### src/rtl/hazard_scoreboard.sv
`default_nettype none
// +----------------------------------------------------------------------------+
// | hazard_scoreboard: ID-stage operand bypass selection, long-latency         |
// | scoreboard, data-stall generation, stall counters and hang watchdog.       |
// | Revision: 1.0                                                              |
// +----------------------------------------------------------------------------+
module hazard_scoreboard #(
  parameter int STAGES = 4,
  parameter int AW     = 5,
  parameter int SELW   = 3,
  parameter int WDOG   = 1024
) (
  input  logic                 clk,
  input  logic                 rst,
  input  logic [AW-1:0]        id_rs,
  input  logic [AW-1:0]        id_rt,
  input  logic [AW-1:0]        id_rd,
  input  logic                 id_rs_use,
  input  logic                 id_rt_use,
  input  logic                 id_rd_use,
  input  logic [STAGES-1:0]    st_wr,
  input  logic [STAGES*AW-1:0] st_rd,
  input  logic [STAGES-1:0]    st_rdy,
  input  logic                 iss_valid,
  input  logic                 iss_long,
  input  logic [AW-1:0]        iss_rd,
  input  logic                 cmp_valid,
  input  logic [AW-1:0]        cmp_rd,
  input  logic                 flush,
  output logic [SELW-1:0]      fwd_rs_sel,
  output logic [SELW-1:0]      fwd_rt_sel,
  output logic                 data_stall,
  output logic [(1<<AW)-1:0]   pending,
  output logic [15:0]          stall_run,
  output logic [31:0]          stall_total,
  output logic                 hang
);

  localparam int NREG = 1 << AW;

  logic [AW-1:0]   st_rd_arr [STAGES];
  logic [NREG-1:0] pending_q, pending_d;
  logic [15:0]     stall_run_q, stall_run_d;
  logic [31:0]     stall_total_q, stall_total_d;
  logic            hang_q, hang_d;
  logic [SELW:0]   rs_lookup, rt_lookup;
  logic            rs_sb_hit, rt_sb_hit, waw_hit;

  for (genvar i = 0; i < STAGES; i++) begin : g_stage
    assign st_rd_arr[i] = st_rd[i*AW +: AW];
  end

  // Returns {winner_not_ready, sel}; scanning oldest to youngest lets the
  // youngest matching producer overwrite older ones.
  function automatic logic [SELW:0] fwd_lookup(input logic [AW-1:0] src,
                                                input logic          use_i);
    logic [SELW-1:0] sel;
    logic            not_rdy;
    sel     = '0;
    not_rdy = 1'b0;
    for (int i = STAGES - 1; i >= 0; i--) begin
      if (use_i && (src != '0) && st_wr[i] && (st_rd_arr[i] == src)) begin
        sel     = SELW'(i + 1);
        not_rdy = !st_rdy[i];
      end
    end
    return {not_rdy, sel};
  endfunction

  always_comb begin
    rs_lookup  = fwd_lookup(id_rs, id_rs_use);
    rt_lookup  = fwd_lookup(id_rt, id_rt_use);
    rs_sb_hit  = id_rs_use && (id_rs != '0) && pending_q[id_rs];
    rt_sb_hit  = id_rt_use && (id_rt != '0) && pending_q[id_rt];
    waw_hit    = id_rd_use && (id_rd != '0) && pending_q[id_rd];
    fwd_rs_sel = rs_lookup[SELW-1:0];
    fwd_rt_sel = rt_lookup[SELW-1:0];
    data_stall = rs_lookup[SELW] || rt_lookup[SELW] || rs_sb_hit || rt_sb_hit || waw_hit;
  end

  // Clear is applied before set so a same-register set/clear leaves the bit set.
  always_comb begin
    pending_d = pending_q;
    if (flush) begin
      pending_d = '0;
    end else begin
      if (cmp_valid) begin
        pending_d[cmp_rd] = 1'b0;
      end
      if (iss_valid && iss_long && (iss_rd != '0)) begin
        pending_d[iss_rd] = 1'b1;
      end
    end
    pending_d[0] = 1'b0;
  end

  always_comb begin
    stall_run_d   = '0;
    stall_total_d = stall_total_q;
    hang_d        = hang_q;
    if (data_stall) begin
      stall_run_d   = (stall_run_q == 16'hFFFF) ? stall_run_q : stall_run_q + 16'd1;
      stall_total_d = stall_total_q + 32'd1;
      if (32'(stall_run_q) >= 32'(WDOG - 1)) begin
        hang_d = 1'b1;
      end
    end
  end

  always_ff @(posedge clk) begin
    if (rst) begin
      pending_q     <= '0;
      stall_run_q   <= '0;
      stall_total_q <= '0;
      hang_q        <= 1'b0;
    end else begin
      pending_q     <= pending_d;
      stall_run_q   <= stall_run_d;
      stall_total_q <= stall_total_d;
      hang_q        <= hang_d;
    end
  end

  assign pending     = pending_q;
  assign stall_run   = stall_run_q;
  assign stall_total = stall_total_q;
  assign hang        = hang_q;

endmodule
`default_nettype wire

### config.mk
export PLATFORM = ihp-sg13g2
export DESIGN_NAME = hazard_scoreboard
export DESIGN_NICKNAME = d
export VERILOG_FILES = /design/src/rtl/hazard_scoreboard.sv
export SDC_FILE = /design/constraint.sdc
export NUM_CORES = 1
export LEC_CHECK = 0
export ABC_CLOCK_PERIOD_IN_PS = 2500
export CORE_MARGIN = 18
export CORE_UTILIZATION = 55
export CTS_BUF_LIST = sg13g2_buf_8
export DETAILED_ROUTE_END_ITERATION = 8
export DONT_BUFFER_PORTS = 1
export PLACE_DENSITY = 0.72
export REMOVE_ABC_BUFFERS = 1
export SKIP_CTS_REPAIR_TIMING = 1
export SLEW_MARGIN = 30
export SYNTH_ARGS = -nofsm -noshare
export SYNTH_HDL_FRONTEND = slang
export SYNTH_SLANG_ARGS = --single-unit
### constraint.sdc
create_clock -name clk -period 2.5 [get_ports clk]
set_clock_uncertainty 0.1 [all_clocks]
set_input_delay 0.5 -clock clk [delete_from_list [all_inputs] [get_ports clk]]
set_output_delay 0.5 -clock clk [all_outputs]
set_load 0.03 [all_outputs]
==> impl.org, run 1 <==
** Detailed routing
- Antenna violation net count after detailed routing :: 0
- After the first detailed-routing iteration, the DRC count stood at 333.
- Routed len/inst :: 30.7 microns
- Number of vias in the routed layout :: 5,073
- For this run, design rule violations remaining after detail routing come to 0.
- Post-DR vias/cell :: 6.61
- Before antenna repair, the detailed router went through 5 iterations.
- The final layout contains routed wiring with a total length of 23.6 mm.

** Critical path
- The most numerous cell type found on the critical path is nor4_2.
- Worst R2R Start :: pending[1]
- In this run the worst setup path terminates at data_stall.
- In this design, the stage delay of the slowest critical-path cell is 270 ps.
- Setup slack on the worst reg-to-reg path comes out at 360 ps.
- The worst setup path is of the input pin to output pin kind.
- For the worst flop-to-flop path, the logic depth is 11.
- Endpoint type of the worst setup path :: output pin
- STA classifies the critical path startpoint as an input pin.
- The largest individual stage delay along the critical path comes from the cell nand4_1.
- Critical-path maximum fanout :: 17
- Worst path depth :: 8
- The endpoint identified for the worst register-to-register timing path is stall_total[1].
- Cells traversed along the worst timing path :: xor2_1 -> nor4_2 -> nand4_1 -> mux2_1 -> nor2_1 -> nor4_2 -> and2_1 -> inv_1
- Buffering stage count on the worst path with inverters included :: 1
- Worst setup startpoint :: id_rt[0]
- Data arrival at the endpoint of the critical path :: 1780 ps
- Data on the critical path is required at its endpoint by 1900 ps.
- Among cell families on the critical path, the largest total delay comes from simple AND/OR/NAND/NOR gates.

** GRT
- The first global-routing pass estimated 36.4 mm of wire.
- Via count of the first global-routing pass :: 5,110
- Total grt overflow :: 0
- Entering global routing, the biggest net connects 82 pins.
- Antenna violations before repair :: 0
- Combined global-route utilization of all metal layers :: 0.102

** Timing
- The max-slew violation count was 0.
- Setup violations remaining at the end of the flow were counted as 0.
- The clock period could shrink to 2380 ps.
- The max-fanout violation count came to 1.
- Max_slew headroom :: 0.816
- Based on the critical path, the design can be clocked at up to 421 MHz.
- Of the available clock period, the critical path in the final layout requires 0.950.
- In the final timing run, aggregate negative setup slack is 0 ps.
- Worst-case hold slack :: 265 ps
- The count of endpoints failing hold in the final timing report is 0.
- At the pin with the least slew margin, the transition time is 460 ps.

** Synthesis
- Cell taking the most area after synthesis :: dfrbpq_1
- Among all flip-flop cells after synthesis, the most frequent one is dfrbpq_1.
- Synthesis produced 686 cells.
- The share of the Yosys chip area taken by registers is 0.361.
- Yosys warnings :: 1
- Distinct cells, synth :: 38
- Post-synthesis average cell area :: 15.8 sq um
- Yosys instantiated no cell more often than dfrbpq_1.
- In the post-synthesis netlist, the biggest area contributors are dfrbpq_1 (36%), mux2_1 (8.0%), a21oi_1 (6.1%).
- Flip-flop and latch count after synthesis :: 80
- Yosys top cell area share :: 0.361
- In this run the cell area of the synthesized design comes to 10,800 sq um.
- Commonest cells in the synthesized netlist :: dfrbpq_1 (80), a21oi_1 (73), nor2_1 (60)

** Cells and area
- Post-Layout Inst Area :: 11,400 sq um
- Final-stage net count :: 832
- Fraction of final layout cells with drive strength greater than 1 :: 0.0365
- The area growth from synthesis to layout is 4.72%.
- 0 antenna diodes ended up in the layout.

** Power
- Summed over all nets, the switching power comes to 449 uW.
- The worst-case IR drop observed on VDD is 3380 uV.
- Of the total power, the clock network draws 0.296.
- Fraction of power consumed by sequential logic :: 0.630
- Proportion of power drawn by combinational gates :: 0.074
- In this run the power density over the cells is 244 nW/um^2.
- The design draws 2.77 mW.
- Summed over all cells, the static leakage comes to 529 nW.
- Fraction of power spent switching nets :: 0.162
- Cell internal pwr :: 2.33 mW

** Clocking
- Clock latency reported for the late side of the worst-skew pair :: 230 ps
- TritonCTS built the clock tree.
- The clock drives 80 sinks.
- Clock transition at the registers of the reported paths :: 30 ps
- Clock buffer depth :: 2
- H-Tree Level Count :: 4
- In this run, CTS created clock tree buffers numbering 17.
- Clock root buffer :: buf_8

** Flow run
- Across the run, the number of max-cap violations was 0.

** Place
- Number of port buffers :: 0
- After legalization and detailed placement, the total HPWL measured 18.3 mm.
- GP Congestion :: 0.550
- Once placement finished, the instance area stood at 10,900 sq um.

** Min path
- Worst hold path class :: input pin to flip-flop

** Floorplanning
- In this run the standard cell core region covers 19,100 sq um.
- During tapcell insertion the tool placed 0 well taps.
- The die covers 31,100 sq um.
- The floorplan step set the die width to 176 microns.
- Die height :: 176 microns
- The initial utilization of the core area, before any placement, comes to 0.569.
- After floorplanning, the core was divided into 36 placement rows.
- Top Ports :: 150

** Outcome
- The final reports fail on max-fanout violations.
- Outcome :: finished with violations
==> final cells by class <==
type                       count  area [sq um]
fill                        1006          7720
multi-input combinational    527          6030
sequential                    80          3920
tie                           81           588
clock buffer                  17           401
timing repair buffer          40           292
inverter                      23           125
==> state kept, by name, indices dropped and copies added (netlist names) <==
name         count
hang             1
pending         31
stall_run       16
stall_total     32
==> routing by layer <==
layer,global-route usage,vias to the layer above,wire length (microns)
Metal1,-,2566,-
Metal2,0.252,2313,11900
Metal3,0.161,194,10600
Metal4,0.00567,0,1120
Metal5,0,-,0
==> power groups by stage <==
stage / clock network (mW) / logic [mW] / registers, mW
after global placement: 0 / 0.194 / 1.76
after detailed placement: 0 / 0.200 / 1.76
after floorplan: 0 / 0.148 / 1.77
after CTS: 0.847 / 0.200 / 1.75
final: 0.821 / 0.205 / 1.75
after global routing: 0.894 / 0.225 / 1.75
==> stage by stage <==
| step | util | worst slack [ps] | cells |
|---|---|---|---|
| 2_1_floorplan | - | -540 | 711 |
| 3_3_place_gp | 0.572 | 126 | 745 |
| 3_5_place_dp | 0.572 | 62.2 | 745 |
| 4_1_cts | 0.593 | 87.6 | 762 |
| 5_1_grt | 0.595 | -17.4 | 768 |
| 6_report | 0.595 | 124 | 768 |
==> logic make-up (layout without fill, tap and decap cells) <==
family	count (synthesis)	in the layout	share of synthesized area
AOI/OAI and AO/OA	117	117	0.102
and+or+nand+nor	295	295	0.250
xor gates and xnor gates	51	51	0.0683
DFF	80	80	0.361
muxes	64	64	0.137
other	2	81	0.00134
buffers and inverters	77	80	0.0811
==> how the worst min path moves through the flow <==
stage	startpoint	endpoint	cells past startpoint
2_1_floorplan	hang	hang	2
3_3_place_gp	pending[9]	pending[9]	2
3_5_place_dp	pending[10]	pending[10]	2
4_1_cts	rst	stall_total[0]	1
5_1_grt	rst	stall_total[0]	1
6_report	rst	hang	1
==> layout by cell type (no fill, tap or decap), types with 25 or more instances in the layout <==
master	synthesis	routed
buf_1	22	39
nand3_1	25	25
mux2_1	48	48
a21oi_1	73	73
dfrbpq_1	80	80
nor3_1	27	27
nor2b_1	40	40
xor2_1	39	39
tiehi	1	80
o21ai_1	31	31
nor2_1	60	60
nand2_1	48	48
Note: power is estimated with default switching activity, not from simulation.
==> run 2, diff against run 1 <==
--- a/config.mk
+++ b/config.mk
@@ -11,7 +11,7 @@
 export CTS_BUF_LIST = sg13g2_buf_8
 export DETAILED_ROUTE_END_ITERATION = 8
 export DONT_BUFFER_PORTS = 1
-export PLACE_DENSITY = 0.72
+export PLACE_DENSITY_LB_ADDON = 0.15
 export REMOVE_ABC_BUFFERS = 1
 export SKIP_CTS_REPAIR_TIMING = 1
 export SLEW_MARGIN = 30
==> constraint.sdc (replaced) <==
create_clock -name clk -period 2.5 [get_ports clk]
set_clock_uncertainty 0.1 [all_clocks]
set_input_delay 0.5 -clock clk [delete_from_list [all_inputs] [get_ports clk]]
set_output_delay 0.5 -clock clk [all_outputs]
set_load 0.02 [all_outputs]
==> run 2 against run 1 <==
  * The run still ends with max-fanout violations unresolved
  * First-iteration DRC count shrank 26%
  * Clock power grew 1%
  * Cell area shrank 0.75%
  * Combinational power shrank 3%
  * Die area is the same
  * Global-route usage shrank 0.30 points
  * Sequential cell count is the same
  * Sequential power is essentially flat
  * Clock-buffer cell count is the same
  * Register-to-register slack is essentially flat
  * Non-clock buffer count shrank 12
  * Utilization shrank 0.45 points
  * Critical path type unchanged
  * Largest power group unchanged
==> impl.org, run 2 (synthesized netlist as in run 1, its figures left out) <==
** GRT
- Pin count of the biggest net entering global routing :: 82
- In the global route stage, Metal3 resource usage came out at 0.155.
- Via count of the first global-routing pass :: 4,865
- Antenna violations before repair :: 0
- Global routing usage on Metal4 :: 0
- The global routing stage identified its most utilized layer as Metal2.
- In the global route stage, overall resource usage came out at 0.0989.
- Global-route wire length before repair :: 35.2 mm
- The total overflow left after global routing is 0.
- For this run, global-route usage on Metal2 was measured as 0.251.

** Critical path
- Slack of the worst reg-to-reg path :: 350 ps
- Critical Path Most Common Cell :: nand4_1
- Together, buffers and inverters on the worst path number 1.
- Slowest stage cell on the critical path :: nand4_1
- Critical path data required time :: 1900 ps
- In this run the critical register-to-register path is captured at stall_total[23].
- Critical-path maximum fanout :: 4
- Broken down by cell family, the worst path's largest delay share belongs to simple AND/OR/NAND/NOR gates.
- The critical path crosses 8 cells after its start point.
- Crit-path max cell delay :: 300 ps
- Setup crit start kind :: input pin
- Critical path class :: input pin to output pin
- FF-to-FF path depth :: 9
- Endpoint type of the worst setup path :: output pin
- Cells traversed along the worst timing path :: xor2_1 -> nor4_1 -> nand4_1 -> nand4_1 -> a21oi_1 -> nor4_2 -> and2_1 -> inv_1
- Worst R2R Start :: stall_total[1]
- Data arrival at the endpoint of the critical path :: 1760 ps

** Floorplanning
- Count of inserted tapcells :: 0
- For this configuration, the core starts out at a cell density of 0.569.
- Floorplan die width :: 176 microns
- The die covers 31,100 sq um.
- Placeable core region :: 19,100 sq um
- 150 I/O pins were placed.
- The floorplan has 36 rows.
- Die height :: 176 microns

** Min path
- Hold Crit Depth :: 1
- The startpoint identified for the worst hold timing path is rst.
- The tightest min-delay check is of the input pin to flip-flop type.
- Endpoint of the worst hold path :: stall_total[0]

** Power
- Lkg Pwr :: 532 nW
- The analysis attributes to net switching a power of 453 uW.
- The worst-case IR drop observed on VDD is 3020 uV.
- Of the total power, combinational logic draws 0.072.
- Power Total :: 2.78 mW
- The share of total power dissipated in sequential elements is 0.629.
- Of the total power, the share spent switching nets is 0.163.
- Internal power comes to 2.33 mW.
- Of the total power, the clock network draws 0.299.
- Power per cell area :: 247 nW/um^2

** Cells and area
- In the layout the commonest cells are dfrbpq_1 (80), tiehi (80), a21oi_1 (73).
- Final-stage net count :: 820
- Counting the fill cells in the layout gives 1,021.
- In the final layout, the share of cells above drive strength 1 is 0.0384.
- The register with the most flip-flops in the layout has 32 of them.
- Once layout is complete, the utilization of the core stands at 0.591.
- After routing the design area is 11,300 sq um.
- Number of diodes added for antenna fixing :: 0
- Relative to the synthesized area, the layout overhead comes to 3.93%.
- Non-filler instance count after layout :: 756

** Clocking
- The clock passes through at most 2 buffers.
- H-Tree Level Count :: 4
- Clock latency on the worst-skew pair, taken at its later pin, is 230 ps.
- Clock root buffer :: buf_8
- The clock net in this run drives a total of 80 sinks.
- The number of clock buffers added by TritonCTS is 17.
- After clock tree synthesis, the clock-pin slew on the worst setup and hold paths is 30 ps.
- Clock tree from TritonCTS :: done

** Timing
- Transition at the pin with the smallest max-transition slack :: 460 ps
- Max_slew headroom :: 0.817
- The count of endpoints failing hold in the final timing report came to 0.
- Number of pins exceeding their max-slew limit in the final report :: 0
- Derived from the worst setup path, the maximum achievable clock frequency is 424 MHz.
- The max-fanout violation count was 1.
- Counting I/O delays and the setup requirement, the final critical path takes 2360 ps.
- Number of setup violations in the final report :: 0
- Setup repair after global routing left no endpoint under its margin.
- Final clock period utilization by the worst path :: 0.943

** Detailed routing
- Number of vias in the routed layout :: 5,019
- Initial detailed-routing violation count :: 245
- Routed len/inst :: 30.3 microns
- First drt pass iteration count :: 5
- Wires add up to 22.9 mm.
- Once detail routing completed, the nets flagged for antenna violations numbered 0.
- Post-DR vias/cell :: 6.64
- In the routed design, unresolved DRC markers number 0.

** Place
- Detailed placer's ending HPWL :: 17.9 mm
- Buffers placed on the I/O ports in this run total 0.
- After detailed placement, the total cell area comes to 10,900 sq um.
- Routability-driven placement finished with a final weighted congestion of 0.561.
- Cell total after placement :: 739

** Outcome
- Violated checks :: max-fanout violations
- The run finished, with violations left.

** Flow run
- Max-cap violations in this run came to 0.
run 2: worst max-delay path by stage:
stage               slack, ps     start        endpoint
floorplan                -500  id_rt[2]      data_stall
global placement          100  id_rt[2]  stall_total[5]
detailed placement         70  id_rs[2]  stall_total[9]
CTS                       160  id_rs[2]      data_stall
global route               10  id_rs[2]      data_stall
finish                    140  st_rd[6]      data_stall
run 2: power groups by stage:
stage | Clock [mW] | Combinational, mW | Sequential, mW
3_5_place_dp | 0 | 0.195 | 1.77
4_1_cts | 0.855 | 0.195 | 1.75
6_report | 0.831 | 0.199 | 1.75
5_1_grt | 0.907 | 0.218 | 1.75
3_3_place_gp | 0 | 0.191 | 1.77
2_1_floorplan | 0 | 0.146 | 1.77
run 2: per-stage QoR:
step / setup TNS, ps / worst slack [ps] / hold slack, ps
after floorplan: -1530 / -503 / 223
after detailed placement: 0 / 67.3 / 288
after CTS: 0 / 159 / 266
after global placement: 0 / 95.8 / 269
final: 0 / 144 / 250
after global routing: 0 / 14.1 / 264
run 2: worst register-to-register path: stages, from the launching register on:
cell	delay, ps
dfrbpq_1	300
and4_2	230
and3_2	170
and4_1	190
and4_2	210
and3_1	200
buf_1	190
nand4_1	140
a21oi_1	110
mux2_1	170
run 2: layout make-up:
type | count | area, sq um | share of cell area
Clock buffer | 17 | 401 | 0.0356
Timing Repair Buffer | 28 | 207 | 0.0184
Inverter | 23 | 125 | 0.0111
Multi-Input combinational cell | 527 | 6030 | 0.535
Tie cell | 81 | 588 | 0.0522
Sequential cell | 80 | 3920 | 0.348
run 2: routing by layer:
metal,vias up,routed length (microns)
Metal5,-,22
Metal4,2,567
Metal3,114,10200
Metal2,2352,12100
Metal1,2551,-
==> run 3, diff against run 2 <==
--- a/config.mk
+++ b/config.mk
@@ -6,7 +6,6 @@
 export NUM_CORES = 1
 export LEC_CHECK = 0
 export ABC_CLOCK_PERIOD_IN_PS = 2500
-export CORE_MARGIN = 18
 export CORE_UTILIZATION = 55
 export CTS_BUF_LIST = sg13g2_buf_8
 export DETAILED_ROUTE_END_ITERATION = 8
==> constraint.sdc (replaced) <==
create_clock -name clk -period 2.5 [get_ports clk]
set_clock_uncertainty 0.1 [all_clocks]
set_input_delay 0.375 -clock clk [delete_from_list [all_inputs] [get_ports clk]]
set_output_delay 0.375 -clock clk [all_outputs]
set_load 0.02 [all_outputs]
==> run 3 against run 2 <==
  * The flow still finishes with violations (max-fanout violations)
  * Worst hold slack got worse by 120 ps
  * Cell area is essentially flat
  * Via count is 1.7% lower
  * Power down 0.34%
  * Final cell count rose by 0.26%
  * Sequential power is essentially flat
  * Die area fell by 1.1%
  * Global-route usage rose by 0.18 points
  * Maximum frequency grew 8.2%
  * Clock power is 1% lower
  * Largest power group unchanged
==> impl.org, run 3 (synthesized netlist as in run 1, its figures left out) <==
** GRT
- Global-route wire length before repair :: 35.5 mm
- The via count of the first global-routing pass was 4,875.
- Routing usage on Metal3 :: 0.158
- Summed over all layers, the global routing overflow is 0.
- The number of antenna violations at the first check in global routing was 0.
- Entering global routing, the biggest net connects 82 pins.
- Routing usage on Metal2 :: 0.253
- For this run, the total global-route usage over all layers was measured as 0.101.
- The global routing stage identified its most utilized layer as Metal2.
- Global routing usage on Metal4 :: 0.00191

** Floorplanning
- The floorplan step defined a core boundary enclosing 19,100 sq um.
- For this configuration, the core starts out at a cell density of 0.569.
- # rows :: 36
- Floorplan die width :: 175 microns
- Pin placement for this block handled 150 I/O pins.
- Die Outline Area :: 30,800 sq um
- The flow inserted 0 tap cells.
- Measured along the y axis, the die boundary spans 175 microns.

** Critical path
- Along the worst path, the maximum fanout reaches 13.
- At the worst endpoint, the arrival time is 1700 ps.
- Broken down by cell family, the worst path's largest delay share belongs to simple AND/OR/NAND/NOR gates.
- The endpoint identified for the worst register-to-register timing path is stall_total[23].
- Setup crit start kind :: input pin
- Slack of the worst reg-to-reg path :: 370 ps
- Worst R2R Start :: stall_total[1]
- Cells traversed along the worst timing path :: inv_1 -> a21oi_1 -> nand4_1 -> mux2_1 -> nor2_1 -> nor4_2 -> and2_1 -> inv_1
- Critical path data required time :: 2030 ps
- Critical path class :: input pin to output pin
- Critical Path Most Common Cell :: inv_1
- Endpoint type of the worst setup path :: output pin
- Slowest stage cell on the critical path :: nand4_1
- Counting cells, the worst reg-to-reg path comes to 9.
- For this run, the slowest stage of the critical path takes 310 ps.
- Buffering stage count on the worst path with inverters included :: 2

** Min path
- Along the worst hold path, the cell count comes to 1.
- Critical hold path startpoint :: rst
- The path class of the tightest hold or removal check is input pin to flip-flop.
- Endpoint of the worst hold path :: stall_total[0]

** Clocking
- After clock tree synthesis, the clock-pin slew on the worst setup and hold paths is 30 ps.
- The root buffer cell chosen for the clock tree is buf_8.
- The clock tree synthesis step divided the H-tree into 4 levels.
- CTS sink cnt :: 80
- In this run the deepest clock path goes through 2 buffers.
- The number of clock buffers added by TritonCTS is 17.
- TritonCTS built the clock tree.
- At the later pin of the worst-skew pair, clock insertion delay measures 230 ps.

** Cells and area
- Footprint of the multi-input gates :: 6030 sq um
- In the final layout, the share of cells above drive strength 1 is 0.0356.
- For this run, the post-layout net count is 822.
- The top cell types in the final layout, fill and taps aside, are dfrbpq_1 (80), tiehi (80), a21oi_1 (73).
- The repair_antennas step left the layout with diodes totalling 0.
- Fill cells in the final layout number 1,046.
- The register with the most flip-flops in the layout has 32 of them.
- End-of-flow core utilization :: 0.592
- Area growth from synthesis to layout :: 4.03%
- Sequential cell area in the final layout :: 3920 sq um

** Flow run
- Count of maximum capacitance violations :: 0

** Timing
- The count of endpoints failing hold in the final timing report came to 0.
- Number of pins exceeding their max-slew limit in the final report :: 0
- Setup repair after global routing missed its margin :: no
- Of the available clock period, the critical path in the final layout requires 0.871.
- Final critical delay including setup and external delays :: 2180 ps
- Transition at the pin with the smallest max-transition slack :: 462 ps
- The max-fanout violation count came to 1.
- Across all setup checks in the final design, the least slack found is 323 ps.
- Setup violations remaining at the end of the flow were counted as 0.
- For this run, the top clock speed supported by timing is 459 MHz.
- Max_slew headroom :: 0.816

** Place
- Detailed placer's ending HPWL :: 17.8 mm
- Timing analysis after detailed placement gives a worst setup slack of 195 ps.
- Number of port buffers :: 0
- At the end of routability-driven placement, the weighted congestion stood at 0.562.

** Power
- In this run the power density over the cells is 245 nW/um^2.
- Largest voltage drop on the vdd net :: 6320 uV
- Lkg Pwr :: 527 nW

** Detailed routing
- For this block, the routed nets add up to 22.8 mm of wire.
- The first detailed-routing pass ran for 4 iterations.
- After detailed routing, the number of remaining DRC violations is 0.
- Using the TritonRoute via totals, the vias-per-cell ratio works out to 6.51.
- Antenna violation net count after detailed routing :: 0
- After the first detailed-routing iteration, the DRC count stood at 282.
- Routed len/inst :: 30.0 microns
- The final route contains 4,934 vias.

** Outcome
- Violated checks :: max-fanout violations
- The flow ran to the end, but the final reports show violations.
## run 3: changes by cell type in the layout (fill, tap and decap cells not counted)
| cell | previous run | this run |
|---|---|---|
| buf_1 | 26 | 30 |
| buf_2 | 2 | 0 |
## run 3: report_power, final
part,switching [mW],total (mW),internal [mW]
combinational,0.108,0.198,0.0903
clock,0.326,0.821,0.494
sequential,0.00979,1.75,1.74
total,0.444,2.77,2.33
## run 3: final cells by class
| type | count | area share |
|---|---|---|
| clock buffer | 17 | 0.0355 |
| inverter | 23 | 0.0111 |
| tie | 81 | 0.0521 |
| multi-input combinational | 527 | 0.535 |
| timing repair buffer | 30 | 0.0193 |
| sequential | 80 | 0.347 |
## run 3: layer usage
| metal | part of all wire | wire length [microns] |
|---|---|---|
| Metal5 | 0 | 0 |
| Metal2 | 0.52 | 11900 |
| Metal3 | 0.45 | 10200 |
| Metal4 | 0.033 | 741 |
## run 3: worst max-delay path by stage
stage                          end  slack, ps  cells after the start     start
detailed placement  stall_total[3]        200                     10  id_rs[2]
global route            data_stall        130                      8  id_rs[2]
floorplan               data_stall       -250                      8  id_rt[2]
finish                  data_stall        320                      8  id_rs[2]
CTS                     data_stall        270                      8  id_rs[2]
global placement    stall_total[1]        270                     10  id_rs[2]
## run 3: through the flow
step	instances	TNS [ps]	power (mW)	instance area [sq um]	hold slack, ps
2_1_floorplan	711	-253	1.91	10700	223
3_3_place_gp	741	0	1.96	10900	270
3_5_place_dp	741	0	1.96	10900	273
4_1_cts	758	0	2.78	11300	144
5_1_grt	758	0	2.86	11300	156
6_report	758	0	2.77	11300	130
